### config.mk
export PLATFORM = asap7
export DESIGN_NAME = mips_mc_ctrl
export DESIGN_NICKNAME = d
export VERILOG_FILES = /design/src/rtl/mips_mc_ctrl.sv
export SDC_FILE = /design/constraint.sdc
export NUM_CORES = 1
export LEC_CHECK = 0
export BUFFER_PORTS_ARGS = -buffer_cell BUFx2_ASAP7_75t_R
export CORE_ASPECT_RATIO = 2
export CORE_MARGIN = 1.2
export CORE_UTILIZATION = 45
export CORNER = WC
export CTS_CLUSTER_DIAMETER = 40
export DETAILED_ROUTE_END_ITERATION = 10
export PLACE_DENSITY = 0.81
export SLEW_MARGIN = 20
export SYNTH_ARGS = -nofsm -noshare
export SYNTH_HDL_FRONTEND = slang
export SYNTH_SLANG_ARGS = --single-unit
### constraint.sdc
# times in ps, capacitances in fF
create_clock -name clk -period 510 [get_ports clk]
set_input_delay 0 -clock clk [delete_from_list [all_inputs] [get_ports clk]]
set_output_delay 0 -clock clk [all_outputs]
set_load 2 [all_outputs]
### src/rtl/mips_mc_ctrl.sv
// Multi-cycle MIPS control unit: Moore FSM that sequences the shared
// datapath (FETCH/DECODE/execute/writeback), waits on data memory with a
// bounded timeout, and keeps sticky error flags plus a retired-instruction
// counter.
module mips_mc_ctrl #(
  parameter int unsigned MEM_TIMEOUT = 16
) (
  input  logic        clk,
  input  logic        rst,
  input  logic [5:0]  opc,
  input  logic [5:0]  func,
  input  logic        zero,
  input  logic        mem_ready,
  output logic        pc_write,
  output logic        ir_write,
  output logic [2:0]  ALUOpration,
  output logic        MemRead,
  output logic        MemWrite,
  output logic        RegWrite,
  output logic        PCSrc,
  output logic        RegDst,
  output logic        ALUSrc,
  output logic        MemToReg,
  output logic        PCToReg,
  output logic        LastReg,
  output logic        AdrToPC,
  output logic        RegToPC,
  output logic        instr_done,
  output logic        illegal,
  output logic        mem_err,
  output logic [31:0] instr_count
);

  localparam int unsigned WAIT_W = $clog2(MEM_TIMEOUT + 1);

  // Opcodes
  localparam logic [5:0] OP_RTYPE = 6'b000000;
  localparam logic [5:0] OP_ADDI  = 6'b001000;
  localparam logic [5:0] OP_SLTI  = 6'b001010;
  localparam logic [5:0] OP_LW    = 6'b100011;
  localparam logic [5:0] OP_SW    = 6'b101011;
  localparam logic [5:0] OP_BEQ   = 6'b000100;
  localparam logic [5:0] OP_J     = 6'b000010;
  localparam logic [5:0] OP_JAL   = 6'b000011;

  // R-type function codes
  localparam logic [5:0] F_ADD = 6'b100000;
  localparam logic [5:0] F_SUB = 6'b100010;
  localparam logic [5:0] F_AND = 6'b100100;
  localparam logic [5:0] F_OR  = 6'b100101;
  localparam logic [5:0] F_SLT = 6'b101010;
  localparam logic [5:0] F_JR  = 6'b001000;

  // ALU operation encodings
  localparam logic [2:0] ALU_AND = 3'b000;
  localparam logic [2:0] ALU_OR  = 3'b001;
  localparam logic [2:0] ALU_ADD = 3'b010;
  localparam logic [2:0] ALU_SUB = 3'b011;
  localparam logic [2:0] ALU_SLT = 3'b100;

  typedef enum logic [3:0] {
    S_FETCH, S_DECODE, S_R_EXE, S_R_WB, S_I_EXE, S_I_WB, S_MEM_ADR,
    S_LW_RD, S_LW_WB, S_SW_WR, S_BEQ, S_JUMP, S_JAL, S_JR, S_ILL
  } state_e;

  // All datapath controls bundled so reset gating is a single assignment.
  typedef struct packed {
    logic       pc_write;
    logic       ir_write;
    logic [2:0] alu_op;
    logic       mem_read;
    logic       mem_write;
    logic       reg_write;
    logic       pc_src;
    logic       reg_dst;
    logic       alu_src;
    logic       mem_to_reg;
    logic       pc_to_reg;
    logic       last_reg;
    logic       adr_to_pc;
    logic       reg_to_pc;
    logic       instr_done;
  } ctrl_t;

  state_e            state_q, state_d;
  logic [WAIT_W-1:0] wait_q, wait_d;
  logic [31:0]       count_q;
  logic              illegal_q;
  logic              mem_err_q;
  logic              in_mem_wait;
  logic              timeout;
  ctrl_t             ctrl;
  ctrl_t             ctrl_out;

  function automatic logic r_func_legal(input logic [5:0] f);
    return (f == F_ADD) || (f == F_SUB) || (f == F_AND) ||
           (f == F_OR)  || (f == F_SLT);
  endfunction

  function automatic logic [2:0] r_alu_op(input logic [5:0] f);
    logic [2:0] op;
    op = ALU_AND;
    case (f)
      F_ADD:   op = ALU_ADD;
      F_SUB:   op = ALU_SUB;
      F_AND:   op = ALU_AND;
      F_OR:    op = ALU_OR;
      F_SLT:   op = ALU_SLT;
      default: op = ALU_AND;
    endcase
    return op;
  endfunction

  // The wait counter holds the number of mem_ready=0 cycles already spent in
  // the memory state; abort happens in the MEM_TIMEOUT-th such cycle, and a
  // mem_ready in that same cycle still completes normally.
  assign in_mem_wait = (state_q == S_LW_RD) || (state_q == S_SW_WR);
  assign timeout     = in_mem_wait && !mem_ready &&
                       (wait_q == WAIT_W'(MEM_TIMEOUT - 1));

  // Next-state selection from current state, decoded opcode and handshakes.
  always_comb begin
    // NOTE: every combinationally assigned signal gets a default first so no
    // path through the case can leave it unassigned and infer a latch.
    state_d = state_q;
    unique case (state_q)
      S_FETCH:   state_d = S_DECODE;
      S_DECODE: begin
        case (opc)
          OP_RTYPE: begin
            if (func == F_JR)            state_d = S_JR;
            else if (r_func_legal(func)) state_d = S_R_EXE;
            else                         state_d = S_ILL;
          end
          OP_ADDI, OP_SLTI: state_d = S_I_EXE;
          OP_LW, OP_SW:     state_d = S_MEM_ADR;
          OP_BEQ:           state_d = S_BEQ;
          OP_J:             state_d = S_JUMP;
          OP_JAL:           state_d = S_JAL;
          default:          state_d = S_ILL;
        endcase
      end
      S_R_EXE:   state_d = S_R_WB;
      S_I_EXE:   state_d = S_I_WB;
      S_MEM_ADR: state_d = (opc == OP_SW) ? S_SW_WR : S_LW_RD;
      S_LW_RD: begin
        if (mem_ready)    state_d = S_LW_WB;
        else if (timeout) state_d = S_FETCH;
      end
      S_SW_WR: begin
        if (mem_ready || timeout) state_d = S_FETCH;
      end
      default:   state_d = S_FETCH;
    endcase
  end

  // Wait counter: cleared while computing the address, counts stalled cycles.
  always_comb begin
    wait_d = wait_q;
    if (state_q == S_MEM_ADR) begin
      wait_d = '0;
    end else if (in_mem_wait && !mem_ready) begin
      wait_d = wait_q + WAIT_W'(1);
    end
  end

  // Moore control decode: everything 0 unless the current state asserts it.
  always_comb begin
    ctrl = '0;
    unique case (state_q)
      S_FETCH: begin
        ctrl.pc_write = 1'b1;
        ctrl.ir_write = 1'b1;
      end
      S_R_EXE: ctrl.alu_op = r_alu_op(func);
      S_R_WB: begin
        ctrl.alu_op     = r_alu_op(func);
        ctrl.reg_dst    = 1'b1;
        ctrl.reg_write  = 1'b1;
        ctrl.instr_done = 1'b1;
      end
      S_I_EXE: begin
        ctrl.alu_src = 1'b1;
        ctrl.alu_op  = (opc == OP_SLTI) ? ALU_SLT : ALU_ADD;
      end
      S_I_WB: begin
        ctrl.alu_src    = 1'b1;
        ctrl.alu_op     = (opc == OP_SLTI) ? ALU_SLT : ALU_ADD;
        ctrl.reg_write  = 1'b1;
        ctrl.instr_done = 1'b1;
      end
      S_MEM_ADR: begin
        ctrl.alu_src = 1'b1;
        ctrl.alu_op  = ALU_ADD;
      end
      S_LW_RD: begin
        ctrl.alu_src    = 1'b1;
        ctrl.alu_op     = ALU_ADD;
        ctrl.mem_read   = 1'b1;
        ctrl.instr_done = timeout;
      end
      S_LW_WB: begin
        ctrl.alu_src    = 1'b1;
        ctrl.alu_op     = ALU_ADD;
        ctrl.mem_read   = 1'b1;
        ctrl.mem_to_reg = 1'b1;
        ctrl.reg_write  = 1'b1;
        ctrl.instr_done = 1'b1;
      end
      S_SW_WR: begin
        ctrl.alu_src    = 1'b1;
        ctrl.alu_op     = ALU_ADD;
        ctrl.mem_write  = !timeout;
        ctrl.instr_done = mem_ready || timeout;
      end
      S_BEQ: begin
        ctrl.alu_op     = ALU_SUB;
        ctrl.pc_src     = 1'b1;
        ctrl.pc_write   = zero;
        ctrl.instr_done = 1'b1;
      end
      S_JUMP: begin
        ctrl.adr_to_pc  = 1'b1;
        ctrl.pc_write   = 1'b1;
        ctrl.instr_done = 1'b1;
      end
      S_JAL: begin
        ctrl.adr_to_pc  = 1'b1;
        ctrl.pc_write   = 1'b1;
        ctrl.pc_to_reg  = 1'b1;
        ctrl.last_reg   = 1'b1;
        ctrl.reg_write  = 1'b1;
        ctrl.instr_done = 1'b1;
      end
      S_JR: begin
        ctrl.reg_to_pc  = 1'b1;
        ctrl.pc_write   = 1'b1;
        ctrl.instr_done = 1'b1;
      end
      default: ctrl = '0;
    endcase
  end

  // While reset is held the FSM sits in FETCH, but its strobes must stay low.
  assign ctrl_out = rst ? ctrl : '0;

  assign pc_write    = ctrl_out.pc_write;
  assign ir_write    = ctrl_out.ir_write;
  assign ALUOpration = ctrl_out.alu_op;
  assign MemRead     = ctrl_out.mem_read;
  assign MemWrite    = ctrl_out.mem_write;
  assign RegWrite    = ctrl_out.reg_write;
  assign PCSrc       = ctrl_out.pc_src;
  assign RegDst      = ctrl_out.reg_dst;
  assign ALUSrc      = ctrl_out.alu_src;
  assign MemToReg    = ctrl_out.mem_to_reg;
  assign PCToReg     = ctrl_out.pc_to_reg;
  assign LastReg     = ctrl_out.last_reg;
  assign AdrToPC     = ctrl_out.adr_to_pc;
  assign RegToPC     = ctrl_out.reg_to_pc;
  assign instr_done  = ctrl_out.instr_done;
  assign illegal     = illegal_q;
  assign mem_err     = mem_err_q;
  assign instr_count = count_q;

  // State, wait counter, retire counter and sticky error flags.
  always_ff @(posedge clk or negedge rst) begin
    if (!rst) begin
      state_q   <= S_FETCH;
      wait_q    <= '0;
      count_q   <= '0;
      illegal_q <= 1'b0;
      mem_err_q <= 1'b0;
    end else begin
      // NOTE: non-blocking assignments so every register samples the values
      // from before this edge, independent of statement order.
      state_q   <= state_d;
      wait_q    <= wait_d;
      count_q   <= count_q + 32'(ctrl.instr_done);
      illegal_q <= illegal_q | (state_q == S_ILL);
      mem_err_q <= mem_err_q | timeout;
    end
  end

endmodule

==> results of run 1 <==
-- stage by stage --
step / cell area [um^2] / setup TNS (ps) / cells
after global placement: 52.8 / 0 / 541
after detailed placement: 52.8 / 0 / 541
final: 53.8 / 0 / 551
after floorplan: 44.4 / -1.09 / 364
after global routing: 53.8 / 0 / 551
after CTS: 53.8 / 0 / 551
-- worst max-delay path: cells and delay by family (launching register included) --
family / cells / cell delay, ps
xor gates and xnor gates: 1 / 21
DFF: 1 / 104
and+or+nand+nor: 5 / 340
-- state kept, by name, indices dropped and copies added (netlist names) --
register	count
wait_q	5
mem_err	1
instr_count	32
illegal	1
state_q	4
-- worst paths after layout --
| path | startpoint | end | slack (ps) | depth (start not counted) |
|---|---|---|---|---|
| min in group clk | opc[4] | state_q[1]$_DFFE_PN0P_ | 15 | 3 |
| worst max register to register | instr_count[4]$_DFF_PN0_ | instr_count[25]$_DFF_PN0_ | 19 | 6 |
| worst max-delay path | instr_count[4]$_DFF_PN0_ | instr_count[25]$_DFF_PN0_ | 19 | 6 |
| worst min-delay path | rst | instr_count[6]$_DFF_PN0_ | 11 | 3 |
| max in group asynchronous | rst | instr_count[8]$_DFF_PN0_ | 399 | 3 |
| worst min register to register | mem_err$_DFF_PN0_ | mem_err$_DFF_PN0_ | 84 | 1 |
-- Yosys cell counts (2+ instances only) --
library cell / count
OA21x2: 10
OR4x1: 17
AND2x2: 21
OA211x2: 5
AND4x1: 5
AND5x1: 3
AND3x1: 14
OR3x1: 27
OAI21x1: 3
OR2x2: 5
NOR3x1: 2
XNOR2x2: 20
AO32x1: 5
NAND2x1: 10
OR5x1: 12
BUFx2: 13
XNOR2x1: 12
AO21x1: 16
DFFASRHQNx1: 43
NOR2x1: 17
INVx1: 52
BUFx6f: 3
-- final cells by class --
| class | count | area (um^2) | area share (%) |
|---|---|---|---|
| multi-input combinational | 210 | 22.6 | 42.0 |
| sequential | 43 | 16.3 | 30.3 |
| timing repair buffer | 95 | 6.93 | 12.9 |
| tap | 100 | 2.92 | 5.42 |
| inverter | 52 | 2.27 | 4.23 |
| tie | 43 | 1.88 | 3.50 |
| clock buffer | 6 | 0.714 | 1.33 |
| clock inverter | 2 | 0.175 | 0.325 |
-- layer usage --
metal  vias up  wire length, um  GRT usage (%)
M1        1288                -              -
M3         222              588           20.6
M2        1857              268           12.8
M5           0               36           2.35
M6           0                0              0
M4          44               72           1.93
M7           -                0              0
-- power by group through the flow --
stage | combinational, mW | clock [mW] | sequential (mW)
3_5_place_dp | 0.168 | 0 | 0.104
4_1_cts | 0.169 | 0.0491 | 0.102
2_1_floorplan | 0.130 | 0 | 0.105
3_3_place_gp | 0.167 | 0 | 0.103
6_report | 0.169 | 0.0482 | 0.102
5_1_grt | 0.177 | 0.0515 | 0.103
-- logic make-up after synthesis --
logic type	Yosys count	synth area share (%)
buf+inv	68	8.59
xor+xnor	33	12.8
simple gates	134	29.8
other cells	1	0.103
flops	43	38.3
compound gates	43	10.4
==> flow_metrics.env, run 1 <==
export IMPL_worst_slew_pin_slew_ps=226
export IMPL_die_area_um2=150
export IMPL_fin_crit_sh_pct=96.3
export IMPL_die_h_um=16.2
export IMPL_worst_slack_ps=18.8
export IMPL_drt_initial_drc_count=53
export IMPL_firstDrtPassIters=3
export IMPL_cts_sink_count=43
export IMPL_cts_resized=0
export IMPL_num_antenna_cells=0
export IMPL_synth_cell_types=29
export IMPL_slowest_delay_ps=104
export IMPL_max_freq_ghz=2.04
export IMPL_slowest_stage="DFFASRHQNx1"
export IMPL_cp_start_kind="register"
export IMPL_hold_buffers=2
export IMPL_vias_per_cell=6.19
export IMPL_slew_violations=0
export IMPL_whs_ps=10.8
export IMPL_p_leak_nw=594
export IMPL_hold_viol=0
export IMPL_syn_cell_area_um2=42.6
export IMPL_die_w_um=9.28
export IMPL_gp_congestion=0.566
export IMPL_root_buffer="BUFx4"
export IMPL_outcome="finished, final reports clean"
export IMPL_io_buffers=66
export IMPL_power_total_mw=0.319
export IMPL_synthToLayoutAreaGrowth_pct=26.2
export IMPL_p_sw_mw=0.127
export IMPL_fin_worst_skew_ps=5.38
export IMPL_finalSetupViolCount=0
export IMPL_cap_viol_max_count=0
export IMPL_grt_usage_pct=7.95
export IMPL_clk_transition_reported_paths_ps=38
export IMPL_path_max_fanout=5
export IMPL_seq_area_frac_synth_pct=38.3
export IMPL_ant_nets=0
export IMPL_fillCellCount=485
export IMPL_powerDensity_mw_per_mm2=5940
export IMPL_avgSynthCellArea_um2=0.132
export IMPL_dp_hpwl_um=799
export IMPL_ioPinCount=67
export IMPL_cts_buffer_depth=2
export IMPL_synth_cells=322
export IMPL_grt_ovfl_total=0
export IMPL_yosysWarnings=1
export IMPL_drt_total_wl_um=967
export IMPL_min_path_type="in -> async"
export IMPL_post_drt_wl_per_cell_um=1.75
export IMPL_path_common_cell="OR5x1"
export IMPL_clkPwrFrac_pct=15.1
export IMPL_initial_utilization_pct=46.4
export IMPL_drive_gt1_share_pct=37.0
export IMPL_comb_power_share_pct=53.0
export IMPL_layout_common_cells="BUFx2, INVx1, DFFASRHQNx1, TIEHIx1, OR3x1"
export IMPL_cts_buffers=5
export IMPL_insertion_delay_ps=82
export IMPL_pre_cts_slack_ps=20.8
export IMPL_synth_async_reset_ratio_pct=100
export IMPL_slew_limit_headroom_pct=29.3
export IMPL_ys_flop_type="DFFASRHQNx1"
export IMPL_grt_first_pass_wirelength_um=1550
export IMPL_core_um2=91.9
export IMPL_critPathKind="reg -> reg"
export IMPL_layout_cells_most_common="BUFx2"
export IMPL_arrival_ps=547
export IMPL_vias=3411
export IMPL_rsz0062_at_grt="no"
export IMPL_drc=0
export IMPL_synth_top_area_share_pct=38.3
export IMPL_yosysTopAreaCell="DFFASRHQNx1"
export IMPL_fin_util_pct=58.6
export IMPL_p_sw_share_pct=39.9
export IMPL_power_internal_mw=0.191
export IMPL_cp_end_kind="register"
export IMPL_cp_cell_sequence="OR5x1 > OR2x2 > OR5x1 > OR3x1 > OR4x1 > XNOR2x1"
export IMPL_crit_required_ps=565
export IMPL_cts_tree="built"
export IMPL_std_cell_rows=50
export IMPL_ir_worst_vdd_mv=1.66
export IMPL_power_frac_seq_pct=31.9
export IMPL_grt_max_degree=33
export IMPL_grt_pass1_vias=3252
export IMPL_synthTopCellsByArea="DFFASRHQNx1, XNOR2x2, OR3x1, INVx1, XNOR2x1"
export IMPL_period_minus_slack_ps=491
export IMPL_cts_max_level=2
export IMPL_cts_post_setup_buffers_inserted=0
export IMPL_finalNetCount=466
export IMPL_ys_ff_latch=43
No activity file was read; power rests on OpenSTA's default activity.
==> run 2: changes to the inputs <==
--- a/config.mk
+++ b/config.mk
@@ -8,11 +8,11 @@
 export BUFFER_PORTS_ARGS = -buffer_cell BUFx2_ASAP7_75t_R
 export CORE_ASPECT_RATIO = 2
 export CORE_MARGIN = 1.2
-export CORE_UTILIZATION = 45
+export CORE_UTILIZATION = 51
 export CORNER = WC
 export CTS_CLUSTER_DIAMETER = 40
 export DETAILED_ROUTE_END_ITERATION = 10
-export PLACE_DENSITY = 0.81
+export PLACE_DENSITY = 0.89
 export SLEW_MARGIN = 20
 export SYNTH_ARGS = -nofsm -noshare
 export SYNTH_HDL_FRONTEND = slang
==> constraint.sdc (replaced) <==
# times in ps, capacitances in fF
create_clock -name clk -period 430 [get_ports clk]
set_input_delay 0 -clock clk [delete_from_list [all_inputs] [get_ports clk]]
set_output_delay 0 -clock clk [all_outputs]
set_load 2 [all_outputs]
==> flow_metrics.env, run 2 (synthesized netlist as in run 1, its figures left out) <==
export IMPL_outcome="finished, violations left"
export IMPL_violations="setup timing"
export IMPL_layout_cells_most_common="BUFx2"
export IMPL_dp_cells=563
export IMPL_fin_crit_sh_pct=113
export IMPL_cts_tree="built"
export IMPL_rsz0062_at_grt="yes"
export IMPL_worst_slew_pin_slew_ps=213
export IMPL_drt_total_wl_um=1160
export IMPL_slew_limit_headroom_pct=33.3
export IMPL_fin_worst_skew_ps=7.10
export IMPL_path_max_fanout=2
export IMPL_vias=3753
export IMPL_io_buffers=66
export IMPL_layout_common_cells="BUFx2, INVx1, DFFASRHQNx1, TIEHIx1, OR3x1"
export IMPL_ioPinCount=67
export IMPL_post_drt_wl_per_cell_um=1.91
export IMPL_cap_viol_max_count=0
export IMPL_drive_gt1_share_pct=47.1
export IMPL_drc=0
export IMPL_vias_per_cell=6.19
export IMPL_fin_cells=606
export IMPL_cts_sink_count=43
export IMPL_clk_transition_reported_paths_ps=38
export IMPL_worst_slack_ps=-53.8
export IMPL_cts_buffers=5
export IMPL_fin_tns_setup_ps=-1280
export IMPL_die_h_um=15.3
export IMPL_hp_start="opc[4]"
export IMPL_slew_violations=0
export IMPL_hold_viol=0
export IMPL_std_cell_rows=47
export IMPL_grt_first_pass_wirelength_um=1670
export IMPL_startpoint="instr_count[12]$_DFF_PN0_"
export IMPL_cp_end_kind="register"
export IMPL_critPathKind="reg -> reg"
export IMPL_min_path_type="in -> reg"
export IMPL_core_um2=80.9
export IMPL_dp_hpwl_um=816
export IMPL_fillCellCount=344
export IMPL_arrival_ps=540
export IMPL_cts_max_level=2
export IMPL_grt_max_degree=33
export IMPL_post_dp_cell_area_um2=54.9
export IMPL_powerDensity_mw_per_mm2=7410
export IMPL_cp_start_kind="register"
export IMPL_cts_buffer_depth=2
export IMPL_largest_reg_flops=32
export IMPL_root_buffer="BUFx4"
export IMPL_period_minus_slack_ps=484
export IMPL_num_antenna_cells=0
export IMPL_p_leak_nw=748
export IMPL_finalSetupViolCount=37
export IMPL_max_freq_ghz=2.07
export IMPL_whs_path_depth=3
export IMPL_critical_path_reg2reg_startpoint="instr_count[12]$_DFF_PN0_"
export IMPL_crit_required_ps=486
export IMPL_firstDrtPassIters=3
export IMPL_finalNetCount=527
export IMPL_grt_pass1_vias=3564
export IMPL_ant_nets=0
export IMPL_grt_ovfl_total=0
export IMPL_initial_utilization_pct=52.7
export IMPL_synthToLayoutAreaGrowth_pct=41.2
export IMPL_insertion_delay_ps=83
export IMPL_die_area_um2=136
export IMPL_drt_initial_drc_count=46
export IMPL_die_w_um=8.86
export IMPL_grt_usage_pct=9.76
export IMPL_ir_worst_vdd_mv=2.60
export IMPL_gp_congestion=0.552
export IMPL_pre_cts_slack_ps=-58.0
export IMPL_rr_worst_depth=7
export IMPL_final_area_um2=60.2
-- run 2: cell types whose count changed in the layout (fill, tap and decap cells not counted), moves of 2 or more --
| cell | change |
|---|---|
| INVx1 | -3 |
| AND5x1 | -2 |
| NOR2x1 | -3 |
| BUFx3 | +18 |
| AND3x2 | +2 |
| NOR2x2 | +3 |
| AND2x2 | -3 |
| BUFx6f | +13 |
| AND2x4 | +3 |
| BUFx2 | +31 |
| AND5x2 | +2 |
| AND3x1 | -2 |
| AO21x2 | +2 |
-- run 2: worst max-delay path, cell delays in order, from the launching register on --
cell,delay [ps]
DFFASRHQNx1,103
OR4x1,71
OR3x1,52
OR3x1,53
BUFx3,31
OR3x1,49
OR3x1,50
XNOR2x2,46
-- run 2: power breakdown --
part	switching, mW	internal [mW]	leakage [nW]	total [mW]
clock	0.0289	0.0276	14.4	0.0565
sequential	0.0134	0.106	112	0.120
combinational	0.130	0.139	622	0.269
-- run 2: metrics by stage --
step	hold WS, ps	power (mW)	utilization, %
final	16.7	0.446	74.4
after global routing	13.7	0.459	74.4
after CTS	14.1	0.423	72.1
after detailed placement	68.3	0.340	67.9
after global placement	67.5	0.336	67.9
after floorplan	-28.2	0.279	-
-- run 2: final timing paths --
| kind | slack [ps] | endpoint |
|---|---|---|
| hold reg to reg | 86 | mem_err$_DFF_PN0_ |
| setup / recovery | -54 | instr_count[24]$_DFF_PN0_ |
| min in group asynchronous | 27 | instr_count[11]$_DFF_PN0_ |
| hold / removal | 17 | state_q[1]$_DFFE_PN0P_ |
| max in group asynchronous | 350 | instr_count[8]$_DFF_PN0_ |
| setup reg to reg | -54 | instr_count[24]$_DFF_PN0_ |
-- run 2: area by class of cell --
cell class	instances	area, um^2	area share [%]
tie cells	43	1.88	3.13
clock buffers	8	0.860	1.43
repair buffers	155	12.5	20.8
multi-input cells	211	23.5	39.1
inverters	52	2.36	3.93
well taps	94	2.74	4.56
flip-flops and latches	43	16.3	27.1
-- run 2: per-layer routing --
layer | global-route usage (%) | part of all wire [%] | wire [um]
M7 | 0 | 0 | 0
M6 | 0 | 0 | 0
M5 | 3.79 | 4.7 | 54
M4 | 2.47 | 8.2 | 95
M3 | 25.2 | 61 | 703
M2 | 14.9 | 26 | 302
-- run 2: timing repair --
item,in CTS,in global routing
endpoints found under the setup margin,40,41
hold buffers,2,0
setup buffers,12,21
endpoints found under the hold margin,11,0
pin swaps,30,12
cloned,1,0
resized for setup,44,13
==> run 3: changes to the inputs <==
--- a/config.mk
+++ b/config.mk
@@ -5,6 +5,7 @@
 export SDC_FILE = /design/constraint.sdc
 export NUM_CORES = 1
 export LEC_CHECK = 0
+export ABC_CLOCK_PERIOD_IN_PS = 430
 export BUFFER_PORTS_ARGS = -buffer_cell BUFx2_ASAP7_75t_R
 export CORE_ASPECT_RATIO = 2
 export CORE_MARGIN = 1.2
@@ -13,6 +14,7 @@
 export CTS_CLUSTER_DIAMETER = 40
 export DETAILED_ROUTE_END_ITERATION = 10
 export PLACE_DENSITY = 0.89
+export REMOVE_ABC_BUFFERS = 1
 export SLEW_MARGIN = 20
 export SYNTH_ARGS = -nofsm -noshare
 export SYNTH_HDL_FRONTEND = slang
==> flow_metrics.env, run 3 (synthesized netlist as in run 1, its figures left out) <==
export IMPL_outcome="finished, violations left"
export IMPL_violations="setup timing"
export IMPL_synthToLayoutAreaGrowth_pct=41.1
export IMPL_grt_max_degree=34
export IMPL_slowest_stage="DFFASRHQNx1"
export IMPL_crit_required_ps=487
export IMPL_fin_crit_sh_pct=112
export IMPL_layout_common_cells="BUFx2, INVx1, DFFASRHQNx1, TIEHIx1, OR3x1"
export IMPL_cts_max_level=2
export IMPL_slowest_delay_ps=101
export IMPL_drt_initial_drc_count=55
export IMPL_grt_pass1_vias=3665
export IMPL_critPathKind="reg -> reg"
export IMPL_finalNetCount=521
export IMPL_cts_buffers=5
export IMPL_hold_viol=0
export IMPL_core_um2=80.9
export IMPL_slew_limit_headroom_pct=67.9
export IMPL_largest_reg_flops=32
export IMPL_cts_buffer_depth=2
export IMPL_powerDensity_mw_per_mm2=7640
export IMPL_arrival_ps=538
export IMPL_wl_m3_um=671
export IMPL_drt_m2_wl_um=287
export IMPL_fillCellCount=336
export IMPL_critPathTopFamily="simple AND/OR/NAND/NOR gates"
export IMPL_post_drt_wl_per_cell_um=1.81
export IMPL_min_path_type="in -> async"
export IMPL_vias_per_cell=6.16
export IMPL_grt_ovfl_total=0
export IMPL_rsz0062_at_grt="yes"
export IMPL_cp_start_kind="register"
export IMPL_p_leak_nw=741
export IMPL_drt_total_wl_um=1090
export IMPL_grt_usage_pct=9.80
export IMPL_insertion_delay_ps=83
export IMPL_final_area_um2=60.1
export IMPL_io_buffers=66
export IMPL_cp_cell_sequence="OR4x1 > OR3x1 > OR3x1 > OR3x1 > OR4x1 > XNOR2x2"
export IMPL_max_freq_ghz=2.08
export IMPL_firstDrtPassIters=4
export IMPL_cts_tree="built"
export IMPL_drive_gt1_share_pct=46.2
export IMPL_vias=3694
export IMPL_drc=0
export IMPL_fin_worst_skew_ps=6.30
export IMPL_die_area_um2=136
export IMPL_fin_cells=600
export IMPL_ir_worst_vdd_mv=2.36
export IMPL_grt_first_pass_wirelength_um=1700
export IMPL_power_total_mw=0.459
export IMPL_worst_slack_ps=-51.0
export IMPL_ant_nets=0
export IMPL_clk_transition_reported_paths_ps=40
export IMPL_post_dp_cell_area_um2=54.8
export IMPL_num_antenna_cells=0
export IMPL_slew_violations=0
export IMPL_worst_slew_pin_slew_ps=103
export IMPL_pre_cts_slack_ps=-59.3
export IMPL_wl_m4_um=91
export IMPL_path_max_fanout=3
export IMPL_dp_hpwl_um=813
export IMPL_root_buffer="BUFx4"
export IMPL_die_w_um=8.86
export IMPL_layout_cells_most_common="BUFx2"
export IMPL_cap_viol_max_count=0
export IMPL_ioPinCount=67
export IMPL_period_minus_slack_ps=481
export IMPL_cts_sink_count=43
export IMPL_path_common_cell="OR3x1"
export IMPL_finalSetupViolCount=34
export IMPL_std_cell_rows=47
export IMPL_critPathBufInv=0
export IMPL_dp_cells=564
export IMPL_gp_congestion=0.551
export IMPL_initial_utilization_pct=52.7
export IMPL_cp_end_kind="register"
export IMPL_die_h_um=15.3
[run 3: final timing paths]
check                                          startpoint                        end  slack [ps]  depth (start not counted)
worst max register to register  instr_count[12]$_DFF_PN0_  instr_count[26]$_DFF_PN0_         -51                          6
max in group asynchronous                             rst   instr_count[5]$_DFF_PN0_         371                          3
min in group clk                                   opc[4]     state_q[1]$_DFFE_PN0P_          14                          3
worst max-delay path            instr_count[12]$_DFF_PN0_  instr_count[26]$_DFF_PN0_         -51                          6
worst min-delay path                                  rst  instr_count[25]$_DFF_PN0_           9                          3
worst min register to register          mem_err$_DFF_PN0_          mem_err$_DFF_PN0_          83                          1
[run 3: worst register-to-register path: stages (launching register included)]
cell,delay [ps]
DFFASRHQNx1,101
OR4x1,71
OR3x1,53
OR3x1,55
OR3x1,59
OR4x1,68
XNOR2x2,47
[run 3: layout make-up]
cell class	instances	area, um^2	area share [%]
repair buffers	149	12.3	20.5
tie cells	43	1.88	3.13
clock buffers	6	0.714	1.19
multi-input cells	211	23.6	39.2
inverters	52	2.39	3.98
well taps	94	2.74	4.56
flip-flops and latches	43	16.3	27.1
clock inverters	2	0.175	0.291
[run 3: power by group]
group	switching (mW)	leakage [nW]	total, mW	internal [mW]
clock	0.0311	15.3	0.0572	0.0261
combinational	0.134	613	0.284	0.150
sequential	0.0113	112	0.118	0.106
[run 3: per-stage QoR]
stage               utilization, %  hold WS (ps)  TNS, ps
global route                  74.3          11.2    -1428
detailed placement            67.8          32.5    -1123
finish                        74.3          9.13    -1087
floorplan                        -         -28.2    -3360
CTS                           72.6          5.39     -896
global placement              67.8          32.7     -867
[run 3: repair_timing]
item                       CTS  global route
hold endpoints to repair    12             0
hold buffers                 2             0
setup endpoints to repair   39            38
resized for setup           45            25
gates cloned                 1             0
pin swaps                   38            19
setup buffers               18             8
[run 3: metal layers]
layer	GRT usage, %	vias to the layer above	share of wire (%)
M3	26.0	255	62
M6	0	0	0
M5	2.65	0	3.5
M2	15.8	1993	26
M7	0	-	0
M4	1.74	44	8.4
M1	-	1402	-
